===== src/rtl/store_buffer.sv =====
// store_buffer: posted-write buffer between the MEM stage and data memory.
// Stores are queued in an in-order circular FIFO and drained to DM one per
// cycle when DM_Ready is high and no load needs the shared DM address port.
// A load whose word address matches any pending store stalls MEM until
// that store (and everything older) has drained.
//
// Ports:
//   Clock, Reset            rising-edge clock, async active-low reset
//   MemWrite, MemRead       MEM stage store / load requests (mutually exclusive)
//   StoreType, Addr, WD, WPC store attributes from MEM
//   DM_Ready                DM accepts a write this cycle
//   Stall                   hold MEM stage (combinational)
//   DM_*                    DM request: load address/strobe or head-entry write
//   Empty, Full             registered occupancy decodes
module store_buffer #(
  parameter int unsigned DEPTH = 4
) (
  input  logic        Clock,
  input  logic        Reset,
  input  logic        MemWrite,
  input  logic        MemRead,
  input  logic [1:0]  StoreType,
  input  logic [31:0] Addr,
  input  logic [31:0] WD,
  input  logic [31:0] WPC,
  input  logic        DM_Ready,
  output logic        Stall,
  output logic        DM_MemWrite,
  output logic        DM_MemRead,
  output logic [1:0]  DM_StoreType,
  output logic [31:0] DM_Addr,
  output logic [31:0] DM_WD,
  output logic [31:0] DM_WPC,
  output logic        Empty,
  output logic        Full
);

  localparam int unsigned AW = $clog2(DEPTH);
  localparam int unsigned CW = AW + 1;

  logic [1:0]    st_q   [DEPTH];
  logic [31:0]   addr_q [DEPTH];
  logic [31:0]   wd_q   [DEPTH];
  logic [31:0]   wpc_q  [DEPTH];

  logic [AW-1:0] head_q, head_d;
  logic [AW-1:0] tail_q, tail_d;
  logic [CW-1:0] count_q, count_d;

  logic [AW-1:0] off [DEPTH];
  logic          hit;
  logic          push;
  logic          pop;
  logic          load_go;

  assign Empty = (count_q == '0);
  assign Full  = (count_q == CW'(DEPTH));

  // An entry is valid when its distance from head is below count; the
  // pointer subtraction wraps naturally at AW bits.
  always_comb begin
    hit = 1'b0;
    for (int unsigned i = 0; i < DEPTH; i++) begin
      off[i] = AW'(i) - head_q;
      if (({1'b0, off[i]} < count_q) && (addr_q[i][31:2] == Addr[31:2]))
        hit = MemRead;
    end
  end

  assign load_go = MemRead && !hit;
  assign push    = MemWrite && !Full;
  // Loads own the address port; a stalled load does not, so draining
  // continues and the hit eventually clears.
  assign pop     = !Empty && DM_Ready && !load_go;
  assign Stall   = (MemWrite && Full) || hit;

  assign DM_MemRead   = load_go;
  assign DM_MemWrite  = pop;
  assign DM_Addr      = load_go ? Addr : addr_q[head_q];
  assign DM_StoreType = st_q[head_q];
  assign DM_WD        = wd_q[head_q];
  assign DM_WPC       = wpc_q[head_q];

  always_comb begin
    head_d  = pop  ? head_q + AW'(1) : head_q;
    tail_d  = push ? tail_q + AW'(1) : tail_q;
    count_d = count_q + CW'(push) - CW'(pop);
  end

  always_ff @(posedge Clock or negedge Reset) begin
    if (!Reset) begin
      head_q  <= '0;
      tail_q  <= '0;
      count_q <= '0;
      for (int unsigned i = 0; i < DEPTH; i++) begin
        st_q[i]   <= '0;
        addr_q[i] <= '0;
        wd_q[i]   <= '0;
        wpc_q[i]  <= '0;
      end
    end else begin
      head_q  <= head_d;
      tail_q  <= tail_d;
      count_q <= count_d;
      if (push) begin
        st_q[tail_q]   <= StoreType;
        addr_q[tail_q] <= Addr;
        wd_q[tail_q]   <= WD;
        wpc_q[tail_q]  <= WPC;
      end
    end
  end

endmodule


===== config.mk =====
export PLATFORM = asap7
export DESIGN_NAME = store_buffer
export DESIGN_NICKNAME = d
export VERILOG_FILES = /design/src/rtl/store_buffer.sv
export SDC_FILE = /design/constraint.sdc
export NUM_CORES = 1
export LEC_CHECK = 0
export BUFFER_PORTS_ARGS = -buffer_cell BUFx2_ASAP7_75t_R
export CAP_MARGIN = 15
export CORE_MARGIN = 1
export CORE_UTILIZATION = 55
export CORNER = TC
export DETAILED_ROUTE_END_ITERATION = 10
export PLACE_DENSITY = 0.85
export SYNTH_ARGS = -nofsm -noshare
export SYNTH_HDL_FRONTEND = slang
export SYNTH_SLANG_ARGS = --single-unit

===== constraint.sdc =====
# times in ps, capacitances in fF
create_clock -name Clock -period 470 [get_ports Clock]
set_clock_uncertainty 15 [all_clocks]
set_input_delay 70.5 -clock Clock [delete_from_list [all_inputs] [get_ports Clock]]
set_output_delay 70.5 -clock Clock [all_outputs]
set_load 2 [all_outputs]

Yosys cells after proc, flatten, opt, wreduce, memory -nomap -nowiden. Cells that the tools add are included.

Add/sub/neg operators: 8. $mul: 0. Divide/modulo/power cells: 0. $lt $le $gt $ge: 7. Equality and inequality tests: 5. Shift operators: 0. Muxes and demuxes: 25. Bitwise logic cells: 2. Reductions and logical operators: 16.

Operator list (number): $bwmux W128 (3); $mux W32 (8); $bmux W32 S2 (3); $eq A30 B30 Y1 (4); $demux W32 S2 (1); $lt A2 B3 Y1 (4); $logic_and A1 B1 Y1 (10); $bwmux W8 (1); $ge A3 B3 Y1 const B (2); $mux W2 (3); $not A2 Y3 (2); $add A2 B1 Y2 const B (2); $bmux W2 S2 (1); $demux W2 S2 (1); $logic_not A1 Y1 (4); $mux W1 (4); $sub A1 B2 Y2 const A (2); $sub A2 B2 Y2 const A (2); $add A3 B1 Y3 (1); $eq A3 B3 Y1 const B (1); $logic_not A3 Y1 (1); $lt A3 B1 Y1 const B (1); $sub A3 B1 Y3 (1); $logic_or A1 B1 Y1 (1).

Flip-flop bits (word level): 399. Bits in latches: 0. Bits in writable memories: 0. Bits in read-only memories: 0. Memories kept: 0.

Longest topological paths before layout. Gate-level depths: netlist (run 1).

Depth in word-level cells: 12. Depth in mapped cells: 12.

Worst setup path after synthesis (run 1). No wires, ideal clock.

Kind: in2out. Start point: input Addr[26]. End point: output DM_Addr[10]. Data arrival time: 402.5 ps. Slack: -18.0 ps. Cell stages on the path: 12. Cell sequence: BUFx2 -> XNOR2x1 -> OR4x1 -> OR5x1 -> OR4x1 -> OA33x2 -> NAND2x1 -> OR2x6 -> INVx5 -> BUFx6f -> OR3x1 -> OA21x2.

Word-level cells in the longest chain between the ends: 9. Elaborated cells on any way between the ends: 15. Those cells by class: 4 x eq/ne; 5 x mux; 6 x reduce/logical.

RTL lines: from (decl) (RTL line 23) `input logic [31:0] Addr,`; $eq A30 B30 Y1 (RTL line 65) `if (({1'b0, off[i]} < count_q) && (addr_q[i][31:2] == Addr[31:2]))`; $logic_and A1 B1 Y1 (RTL line 65); $mux W1 (3 in a row) (RTL line 65); $mux W1 * (RTL line 65); $logic_not A1 Y1 * (RTL line 70) `assign load_go = MemRead && !hit;`; $logic_and A1 B1 Y1 * (RTL line 70); $mux W32 * (RTL line 79) `assign DM_Addr = load_go ? Addr : addr_q[head_q];`; to (decl) (RTL line 31) `output logic [31:0] DM_Addr,`.

Mark *: on every way between the ends. The rest lies on a longest branch, timed or not.

Worst setup path after layout (run 1).
Start point: register addr_q[71] (netlist name). End point: output DM_Addr[4].

Word-level cells in the longest chain between the ends: 8.

RTL lines: from (decl) (RTL line 42) `logic [31:0] addr_q [DEPTH];`; from (signal, indexed assignment) (RTL line 107) `addr_q[tail_q] <= Addr;`; $eq A30 B30 Y1 (RTL line 65); $logic_and A1 B1 Y1 (RTL line 65); $mux W1 (3 in a row) (RTL line 65); $logic_not A1 Y1 (RTL line 70); $logic_and A1 B1 Y1 (RTL line 70); $mux W32 (RTL line 79).

No other way between the ends.

==> reports/results.ini, run 1 <==
[layout]
drive_above_1_share_pct=33.0
final_cell_mix=AO21x1 (529), DFFASRHQNx1 (399), TIEHIx1 (399)
multi_input_area_sq_um=147
fillerInstances=2648
final_area_sq_um=386
regArea_sq_um=151
layout_commonest_cell=AO21x1
antenna_cells=0
area_delta_synth_final_pct=19.9
fin_util_pct=66.6
nets=3161

[floorplanning]
die_w_microns=26.2
die_h_microns=26.2
ios=206
core_area_sq_um=580
start_util_pct=55.5
rows=89
die_area_sq_um=686

[placed_design]
routabilityCongestion=0.592
hpwl_mm=4.77
io_buffers=205
pre_cts_slack_ps=-53.5
place_area_sq_um=361

[yosys]
async_flop_share_pct=100
yosysSeqAreaShare_pct=47.0
synth_cells=2312
ys.flop_type=DFFASRHQNx1
synth.avg_cell_area_sq_um=0.139
yosysWarnings=1
syn_area_sq_um=322
synth_seq_cells=399
synth_cell_type_count=31

[cts]
cts.clk_slew.worst_paths_ps=22
htreeDepth=1
cts_tree=built
cts_buffers=23
clk_latency_ps=97
cts_sinks=399
cts_buffer_depth=3
cts_root_buf=BUFx8

[status]
outcome=finished with violations
failed_checks=setup timing

[grt]
grt_pass1_wl_mm=12.1
grt_pass1_vias=22700
grt_max_degree=105
overflow=0
grt_usage_pct=13.7

[worst_hold_path]
min_path_type=in2reg
hp-start=WPC[19]

[critical_path]
reg2reg_from=addr_q[71]
startpoint=addr_q[71]
start_kind=register
r2r_slack_ps=-41
cp_max_fo=33
cp.arrival_ps=507
cp-end-kind=primary output
path_class=reg2out
cp.required_ps=385

[drt]
route.m4.wl_mm=1.19
via_count=24400
antenna_left=0
routedLengthm2_mm=2.39
drcViolationCount=0
drt_first_pass_iters=4
vias_per_cell=7.51
post_drt_wl_per_cell_microns=2.44
drt-initial-drc-count=708
routed_wl_mm=7.94
m3_length_mm=4.10

[sta]
slew_headroom_pct=18.7
period_needed_ps=592
hold_violations=0
hold_ws_ps=4.06
timing.final.ws_setup_ps=-122
worst_pin_slew_ps=260
setup_viol=37
grt_setup_unrepaired=true
tns_ps=-4072
slew_violations=0
period_share_pct=126
fmax_mhz=1690

[pwr]
pwr-share-seq_pct=32.4
power_frac_comb_pct=55.9
swShare_pct=37.7
power.leakage_nw=267
p_sw_mw=2.34
p_int_mw=3.88
pwr-share-clk_pct=11.7
ir_drop_mv=7.21
p_per_area_mw_per_mm2=16100

[job]
drv_cap=0

==> final timing paths <==
check,end,cells past startpoint
min in group asynchronous,wd_q[26],4
worst max-delay path,DM_Addr[4],11
worst min register to register,wpc_q[9],2
worst min-delay path,wpc_q[51],3
max in group asynchronous,addr_q[64],5
worst max register to register,count_q[2],13
==> logic make-up (layout without fill, tap and decap cells) <==
group / Yosys count / count (layout) / share of synthesized area, %
xor gates and xnor gates: 115 / 115 / 5.75
and+or+nand+nor: 680 / 680 / 18.7
AOI/OAI and AO/OA: 715 / 715 / 21.1
DFF: 399 / 399 / 47.0
other: 1 / 399 / 0.0136
adders and majority gates: 1 / 1 / 0.0634
buffers and inverters: 401 / 764 / 7.41
==> power by group through the flow <==
stage               Sequential [mW]  Combinational [mW]  Clock [mW]
floorplan                      2.04                2.54           0
global placement               2.02                3.21           0
detailed placement             2.04                3.25           0
CTS                            2.01                3.38       0.727
global route                   2.04                3.61       0.756
finish                         2.02                3.48       0.726
==> critical path: stages, from the launching register on <==
cell and delay [ps]:
DFFASRHQNx1 65, XNOR2x2 40, OR4x1 37, OR5x1 43, OR4x1 38, OA33x2 44, NAND2x1 18, OR2x6 29
INVx11 14, OR3x1 35, OA21x2 19, BUFx3 19
==> cells in the mapped netlist (4+ instances only) <==
master / count / area (sq um)
OA211x2: 131 / 15.3
XNOR2x1: 4 / 0.700
OR5x1: 9 / 1.05
OA21x2: 38 / 3.88
AND3x1: 7 / 0.612
NOR2x1: 298 / 26.1
BUFx3: 9 / 0.787
BUFx6f: 4 / 0.583
AO21x1: 529 / 46.3
DFFASRHQNx1: 399 / 151
XNOR2x2: 111 / 17.8
NAND2x1: 135 / 11.8
BUFx2: 177 / 12.9
AND2x2: 166 / 14.5
OR3x1: 38 / 3.32
OR2x2: 4 / 0.350
OR4x1: 22 / 2.25
AO22x1: 4 / 0.525
AO221x1: 4 / 0.583
INVx1: 208 / 9.10
==> what timing repair did <==
| action | CTS | global route |
|---|---|---|
| hold buffers | 125 | 15 |
| setup endpoints to repair | 93 | 64 |
| cloned | 5 | 3 |
| pin swaps | 15 | 25 |
| gates resized for setup | 66 | 33 |
| hold endpoints to repair | 324 | 19 |
| setup buffers | 4 | 1 |
==> per-layer routing <==
| layer | global-route usage, % | share of wire, % | vias to the layer above |
|---|---|---|---|
| M4 | 3.09 | 15 | 229 |
| M6 | 0 | 0 | 0 |
| M5 | 2.60 | 3.3 | 0 |
| M1 | - | - | 8615 |
| M7 | 0 | 0 | - |
| M3 | 29.6 | 52 | 2281 |
| M2 | 31.5 | 30 | 13300 |
==> layout make-up <==
type	instances	area share, %
clock inverters	10	0.211
inverters	209	2.42
repair buffers	514	12.2
well taps	178	1.34
tie cells	399	4.52
flip-flops and latches	399	39.2
multi-input cells	1511	38.0
clock buffers	31	2.08
==> metrics by stage <==
stage | instances | total power, mW
after CTS | 3233 | 6.12
final | 3251 | 6.22
after floorplan | 2710 | 4.58
after global routing | 3251 | 6.40
after detailed placement | 3059 | 5.29
after global placement | 3059 | 5.23
==> flip-flops by register name, indices dropped and copies added (netlist names) <==
register  flops
count_q       3
wd_q        128
wpc_q       128
tail_q        2
addr_q      128
st_q          8
head_q        2
Power figures use the tool's default switching activity.
==> run 2, diff against run 1 <==
--- a/config.mk
+++ b/config.mk
@@ -11,7 +11,9 @@
 export CORE_UTILIZATION = 55
 export CORNER = TC
 export DETAILED_ROUTE_END_ITERATION = 10
+export HOLD_SLACK_MARGIN = 12.0
 export PLACE_DENSITY = 0.85
+export REMOVE_ABC_BUFFERS = 1
 export SYNTH_ARGS = -nofsm -noshare
 export SYNTH_HDL_FRONTEND = slang
 export SYNTH_SLANG_ARGS = --single-unit
==> run 2 against run 1 <==
The flow still finishes with violations (setup timing). Combinational power decreased by 1%. Global-route usage up 0.082 points. Register-to-register slack worse by 9 ps. Sequential power hardly changed. Sequential share of layout area down 0.39 points. Power barely moved. Clock power grew 5.2%. Utilization grew 0.66 points. Clock-buffer cell count is the same. Flip-flop and latch count is the same. First-iteration DRC count decreased by 15%. Wire length up 1.9%.
==> reports/results.ini, run 2 (synthesis results as in run 1) <==
[critical_path]
rr_endpoint=count_q[2]  ; unchanged
start_kind=register  ; unchanged
path_class=reg2out  ; unchanged
rr_worst_depth=14  ; was 13
cp-end-kind=primary output  ; unchanged
cp.arrival_ps=505  ; was 507 ps
reg2reg_from=addr_q[22]  ; was addr_q[71]
cp.required_ps=385  ; about the same
r2r_slack_ps=-50  ; was -41 ps
endpoint=DM_Addr[25]  ; was DM_Addr[4]
startpoint=addr_q[80]  ; was addr_q[71]
cp_max_fo=16  ; was 33

[drt]
m3_length_mm=4.23  ; was 4.10 mm
antenna_left=0  ; unchanged
vias_per_cell=7.50  ; was 7.51
routed_wl_mm=8.10  ; was 7.94 mm
post_drt_wl_per_cell_microns=2.45  ; was 2.44 microns
top_layer=M5  ; unchanged
route.m4.wl_mm=1.26  ; was 1.19 mm
drcViolationCount=0  ; unchanged
drt-initial-drc-count=602  ; was 708
routedLengthm2_mm=2.38  ; was 2.39 mm
drt_first_pass_iters=4  ; unchanged
via_count=24800  ; was 24,400

[sta]
setup_viol=38  ; was 37
period_needed_ps=590  ; was 592 ps
fmax_mhz=1690  ; about the same
timing.final.ws_setup_ps=-120  ; was -122 ps
grt_setup_unrepaired=true  ; unchanged
slew_headroom_pct=20.7  ; was 18.7%
hold_violations=0  ; unchanged
worst_pin_slew_ps=254  ; was 260 ps
period_share_pct=126  ; about the same
slew_violations=0  ; unchanged

[cts]
cts_tree=built  ; unchanged
cts.clk_slew.worst_paths_ps=19  ; was 22 ps
cts_buffers=23  ; unchanged
cts_root_buf=BUFx8  ; unchanged
cts_buffer_depth=3  ; unchanged
htreeDepth=1  ; unchanged
cts_sinks=399  ; unchanged
clk_latency_ps=94  ; was 97 ps

[layout]
fin_util_pct=67.2  ; was 66.6%
area_delta_synth_final_pct=21.1  ; was 19.9%
layout_commonest_cell=AO21x1  ; unchanged
antenna_cells=0  ; unchanged
fin_cells=3306  ; was 3,251
drive_above_1_share_pct=34.2  ; was 33.0%
final_cell_mix=AO21x1 (529), DFFASRHQNx1 (399), TIEHIx1 (399)  ; unchanged
top_regs=addr_q: 128 flops, wd_q: 128 flops, wpc_q: 128 flops  ; unchanged
nets=3216  ; was 3,161

[floorplanning]
ios=206  ; unchanged
core_area_sq_um=580  ; unchanged
start_util_pct=55.5  ; unchanged
die_h_microns=26.2  ; unchanged
die_area_sq_um=686  ; unchanged
rows=89  ; unchanged
die_w_microns=26.2  ; unchanged

[pwr]
power.leakage_nw=270  ; was 267 nW
ir_drop_mv=6.30  ; was 7.21 mV
p_per_area_mw_per_mm2=16000  ; was 16,100 mW/mm^2
total_power_mw=6.22  ; about the same

[worst_hold_path]
hold_depth=4  ; was 3
min_path_type=in2reg  ; unchanged

[grt]
grt_pass1_vias=22900  ; was 22,700
grt_usage_pct=13.8  ; was 13.7%
overflow=0  ; unchanged
grt_pass1_wl_mm=12.2  ; was 12.1 mm
grt_max_degree=108  ; was 105

[status]
outcome=finished with violations  ; unchanged
failed_checks=setup timing  ; unchanged

[placed_design]
routabilityCongestion=0.601  ; was 0.592
placed_cells=3052  ; was 3,059
pre_cts_slack_ps=-60.4  ; was -53.5 ps
io_buffers=205  ; unchanged
hpwl_mm=4.85  ; was 4.77 mm

[job]
drv_cap=0  ; unchanged

-- run 2: changes by cell type in the layout (fill, tap and decap cells not counted), moves of 3 or more --
cell	before	now
INVx3	7	2
BUFx3	144	139
BUFx10	9	6
BUFx8	5	11
BUFx2	315	382
BUFx6f	36	28
-- run 2: worst max-delay path, cell delays in order (launching register included) --
cell,delay [ps]
DFFASRHQNx1,62
XNOR2x2,42
OR4x1,42
OR5x1,39
OR4x1,38
OA33x2,47
NAND2x2,17
OR2x6,32
INVx6,17
OR3x1,31
OA21x2,18
BUFx2,21
-- run 2: worst min path at each step --
stage                     startpoint    endpoint  slack, ps
after floorplan                Reset   addr_q[0]         34
after global placement      wpc_q[5]    wpc_q[5]         54
after detailed placement    wd_q[31]    wd_q[31]         54
after CTS                      WD[1]    wd_q[33]         12
after global routing         Addr[3]  addr_q[67]         12
final                        WPC[16]  wpc_q[112]         17
-- run 2: area by class of cell --
cell class / count / area (sq um)
Clock buffer: 31 / 8.35
Multi-Input combinational cell: 1511 / 147
Tie cell: 399 / 17.5
Timing Repair inverter: 1 / 0.117
Fill cell: 2654 / 190
Clock inverter: 10 / 1.50
Timing Repair Buffer: 568 / 49.9
Sequential cell: 399 / 151
Tap cell: 178 / 5.19
Inverter: 209 / 9.36
-- run 2: metrics by stage --
step	setup TNS [ps]	area, sq um	hold slack [ps]
after floorplan	-251580	325	34.3
after global placement	-1717	361	54.2
after detailed placement	-1918	361	54.5
after CTS	-4106	387	12.1
after global routing	-4529	390	12.0
final	-4069	390	16.6
-- run 2: metal layers --
metal / vias to the layer above / track usage [%]
M1: 8725 / -
M6: 0 / 0
M5: 0 / 2.44
M7: - / 0
M4: 218 / 2.92
M2: 13500 / 31.3
M3: 2337 / 30.3
-- run 2: power breakdown --
| part | total [mW] | switching, mW | internal [mW] |
|---|---|---|---|
| sequential | 2.02 | 0.339 | 1.68 |
| combinational | 3.43 | 1.64 | 1.80 |
| clock | 0.764 | 0.377 | 0.387 |
| total | 6.22 | 2.35 | 3.87 |
-- run 2: timing repair --
action	CTS	global route
pin swaps	18	16
gates cloned	4	4
setup endpoints to repair	86	97
setup buffers	5	3
hold buffers	190	7
hold endpoints to repair	433	10
==> run 3, diff against run 2 <==
--- a/config.mk
+++ b/config.mk
@@ -8,11 +8,11 @@
 export BUFFER_PORTS_ARGS = -buffer_cell BUFx2_ASAP7_75t_R
 export CAP_MARGIN = 15
 export CORE_MARGIN = 1
-export CORE_UTILIZATION = 55
+export CORE_UTILIZATION = 45
 export CORNER = TC
 export DETAILED_ROUTE_END_ITERATION = 10
 export HOLD_SLACK_MARGIN = 12.0
-export PLACE_DENSITY = 0.85
+export PLACE_DENSITY = 0.73
 export REMOVE_ABC_BUFFERS = 1
 export SYNTH_ARGS = -nofsm -noshare
 export SYNTH_HDL_FRONTEND = slang
==> run 3 against run 2 <==
Wire length up 6.0%. Non-clock buffer count up 86. Critical endpoint is now DM_Addr[29]. The run still ends with setup timing unresolved. First-iteration DRC count up 23%. Sequential power about the same. Clock-buffer cell count up 4. Combinational power up 6.7%. Critical path type unchanged. Worst hold slack worse by 0.22 ps. Utilization down 10 points.
==> reports/results.ini, run 3 (synthesis results as in run 1) <==
[status]
outcome=finished with violations  ; unchanged
failed_checks=setup timing  ; unchanged

[drt]
routedLengthm2_mm=2.87  ; was 2.38 mm
post_drt_wl_per_cell_microns=2.48  ; was 2.45 microns
vias_per_cell=7.22  ; was 7.50
drt_first_pass_iters=4  ; unchanged
routed_wl_mm=8.58  ; was 8.10 mm
via_count=25000  ; was 24,800
drcViolationCount=0  ; unchanged
m3_length_mm=4.37  ; was 4.23 mm
route.m4.wl_mm=1.18  ; was 1.26 mm
antenna_left=0  ; unchanged
drt-initial-drc-count=740  ; was 602

[sta]
slew_violations=0  ; unchanged
timing.final.ws_setup_ps=-125  ; was -120 ps
grt_setup_unrepaired=true  ; unchanged
period_needed_ps=595  ; was 590 ps
fmax_mhz=1680  ; was 1690 MHz
period_share_pct=127  ; was 126%
setup_viol=37  ; was 38
hold_violations=0  ; unchanged
worst_pin_slew_ps=199  ; was 254 ps
slew_headroom_pct=37.7  ; was 20.7%

[critical_path]
crit_chain=XNOR2x2, OR4x1, OR5x1, OR3x1, OA33x2, NAND2x1, OR2x6, INVx5, OR3x1, OA21x2, BUFx2  ; was XNOR2x2, OR4x1, OR5x1, OR4x1, OA33x2, NAND2x2, OR2x6, INVx6, OR3x1, OA21x2, BUFx2
reg2reg_from=addr_q[99]  ; was addr_q[22]
rr_worst_depth=14  ; unchanged
cp_slowest_stage_delay_ps=63  ; was 62 ps
cp-end-kind=primary output  ; unchanged
cp.arrival_ps=509  ; was 505 ps
cp_slowest_cell=DFFASRHQNx1  ; unchanged
rr_endpoint=count_q[2]  ; unchanged
cp_max_fo=16  ; unchanged
cp.required_ps=385  ; about the same
crit_family=simple AND/OR/NAND/NOR gates  ; unchanged
start_kind=register  ; unchanged
critPathBufInv=2  ; unchanged
path_class=reg2out  ; unchanged
crit_top_cell=OR3x1  ; was OR4x1
r2r_slack_ps=-48  ; was -50 ps

[floorplanning]
die_area_sq_um=826  ; was 686 sq um
die_h_microns=28.7  ; was 26.2 microns
ios=206  ; unchanged
die_w_microns=28.7  ; was 26.2 microns
start_util_pct=45.6  ; was 55.5%
rows=98  ; was 89
core_area_sq_um=706  ; was 580 sq um

[layout]
top_regs=addr_q: 128 flops, wd_q: 128 flops, wpc_q: 128 flops  ; unchanged
layout_commonest_cell=AO21x1  ; unchanged
area_delta_synth_final_pct=24.5  ; was 21.1%
drive_above_1_share_pct=36.1  ; was 34.2%
nets=3302  ; was 3,216
fin_cells=3460  ; was 3,306
antenna_cells=0  ; unchanged
final_cell_mix=AO21x1 (529), BUFx2 (425), DFFASRHQNx1 (399), TIEHIx1 (399), NOR2x1 (298)  ; was AO21x1 (529), DFFASRHQNx1 (399), TIEHIx1 (399)

[placed_design]
hpwl_mm=4.88  ; was 4.85 mm
pre_cts_slack_ps=-63.5  ; was -60.4 ps
placed_cells=3134  ; was 3,052
routabilityCongestion=0.572  ; was 0.601
io_buffers=205  ; unchanged

[grt]
grt_pass1_vias=22800  ; was 22,900
overflow=0  ; unchanged
grt_max_degree=113  ; was 108
grt_pass1_wl_mm=12.6  ; was 12.2 mm
gr-max-usage-layer=M2  ; unchanged
m4_usage_pct=2.81  ; was 2.92%
grtUsagem2_pct=27.9  ; was 31.3%
use_m3_pct=25.3  ; was 30.3%
grt_usage_pct=11.8  ; was 13.8%

[cts]
cts_buffer_depth=3  ; unchanged
cts_root_buf=BUFx8  ; unchanged
cts.clk_slew.worst_paths_ps=17  ; was 19 ps
cts_sinks=399  ; unchanged
cts_tree=built  ; unchanged
clk_latency_ps=97  ; was 94 ps
htreeDepth=1  ; unchanged
cts_buffers=23  ; unchanged

[worst_hold_path]
min_path_type=in2reg  ; unchanged
min_to=st_q[1]  ; was wpc_q[112]
hold_depth=4  ; unchanged
hp-start=StoreType[1]  ; was WPC[16]

[pwr]
ir_drop_mv=6.16  ; was 6.30 mV
power.leakage_nw=281  ; was 270 nW
p_per_area_mw_per_mm2=16000  ; about the same

[job]
drv_cap=0  ; unchanged

## run 3: final cells by class
| type | instances | area, sq um |
|---|---|---|
| fill | 3443 | 305 |
| sequential | 399 | 151 |
| multi-input combinational | 1511 | 147 |
| timing repair buffer | 654 | 59.2 |
| tie | 399 | 17.5 |
| inverter | 209 | 9.36 |
| clock buffer | 35 | 8.56 |
| tap | 246 | 7.17 |
| clock inverter | 6 | 0.554 |
| timing repair inverter | 1 | 0.102 |
## run 3: report_power, final
part | total, mW | internal (mW) | switching (mW)
registers | 2.02 | 1.68 | 0.333
clock network | 0.743 | 0.382 | 0.361
logic | 3.66 | 1.96 | 1.70
total | 6.42 | 4.02 | 2.40
## run 3: worst register-to-register path, delay by kind of cell, from the launching register on
kind | cells | stage delay (ps)
and+or+nand+nor | 4 | 144
buffers and inverters | 4 | 74
adders and majority gates | 1 | 25
xor gates and xnor gates | 3 | 114
AOI/OAI and AO/OA | 2 | 64
DFF | 1 | 63
## run 3: worst max-delay path by stage
stage                     startpoint           to  slack [ps]  cells past startpoint
after floorplan            head_q[0]   DM_Addr[0]       -1368                      9
after global placement      Addr[29]  DM_Addr[11]         -60                     12
after detailed placement    Addr[29]  DM_Addr[11]         -63                     12
after CTS                 addr_q[80]  DM_Addr[11]        -126                     10
after global routing      addr_q[71]  DM_Addr[31]        -140                     11
final                     addr_q[99]  DM_Addr[29]        -125                     11
## run 3: what timing repair did
action,4_1_cts,5_1_grt
setup buffers,9,9
endpoints found under the hold margin,435,11
cloned,13,12
hold buffers,235,7
pin swaps,8,8
endpoints found under the setup margin,103,99
## run 3: per-layer routing
| layer | part of all wire [%] | vias up |
|---|---|---|
| M2 | 33 | 13900 |
| M6 | 0 | 0 |
| M1 | - | 8895 |
| M7 | 0 | - |
| M4 | 14 | 159 |
| M3 | 51 | 2031 |
| M5 | 2.0 | 0 |
## run 3: metrics by stage
stage               power (mW)  hold WS [ps]  instance area [sq um]  TNS [ps]  utilization, %
floorplan                 4.47          34.3                    325   -251580               -
global placement          5.25          54.2                    363     -2009            51.5
detailed placement        5.29          54.2                    363     -2016            51.5
CTS                       6.22          12.0                    395     -4210            55.9
global route              6.61          12.2                    401     -4840            56.8
finish                    6.42          16.4                    401     -4192            56.8
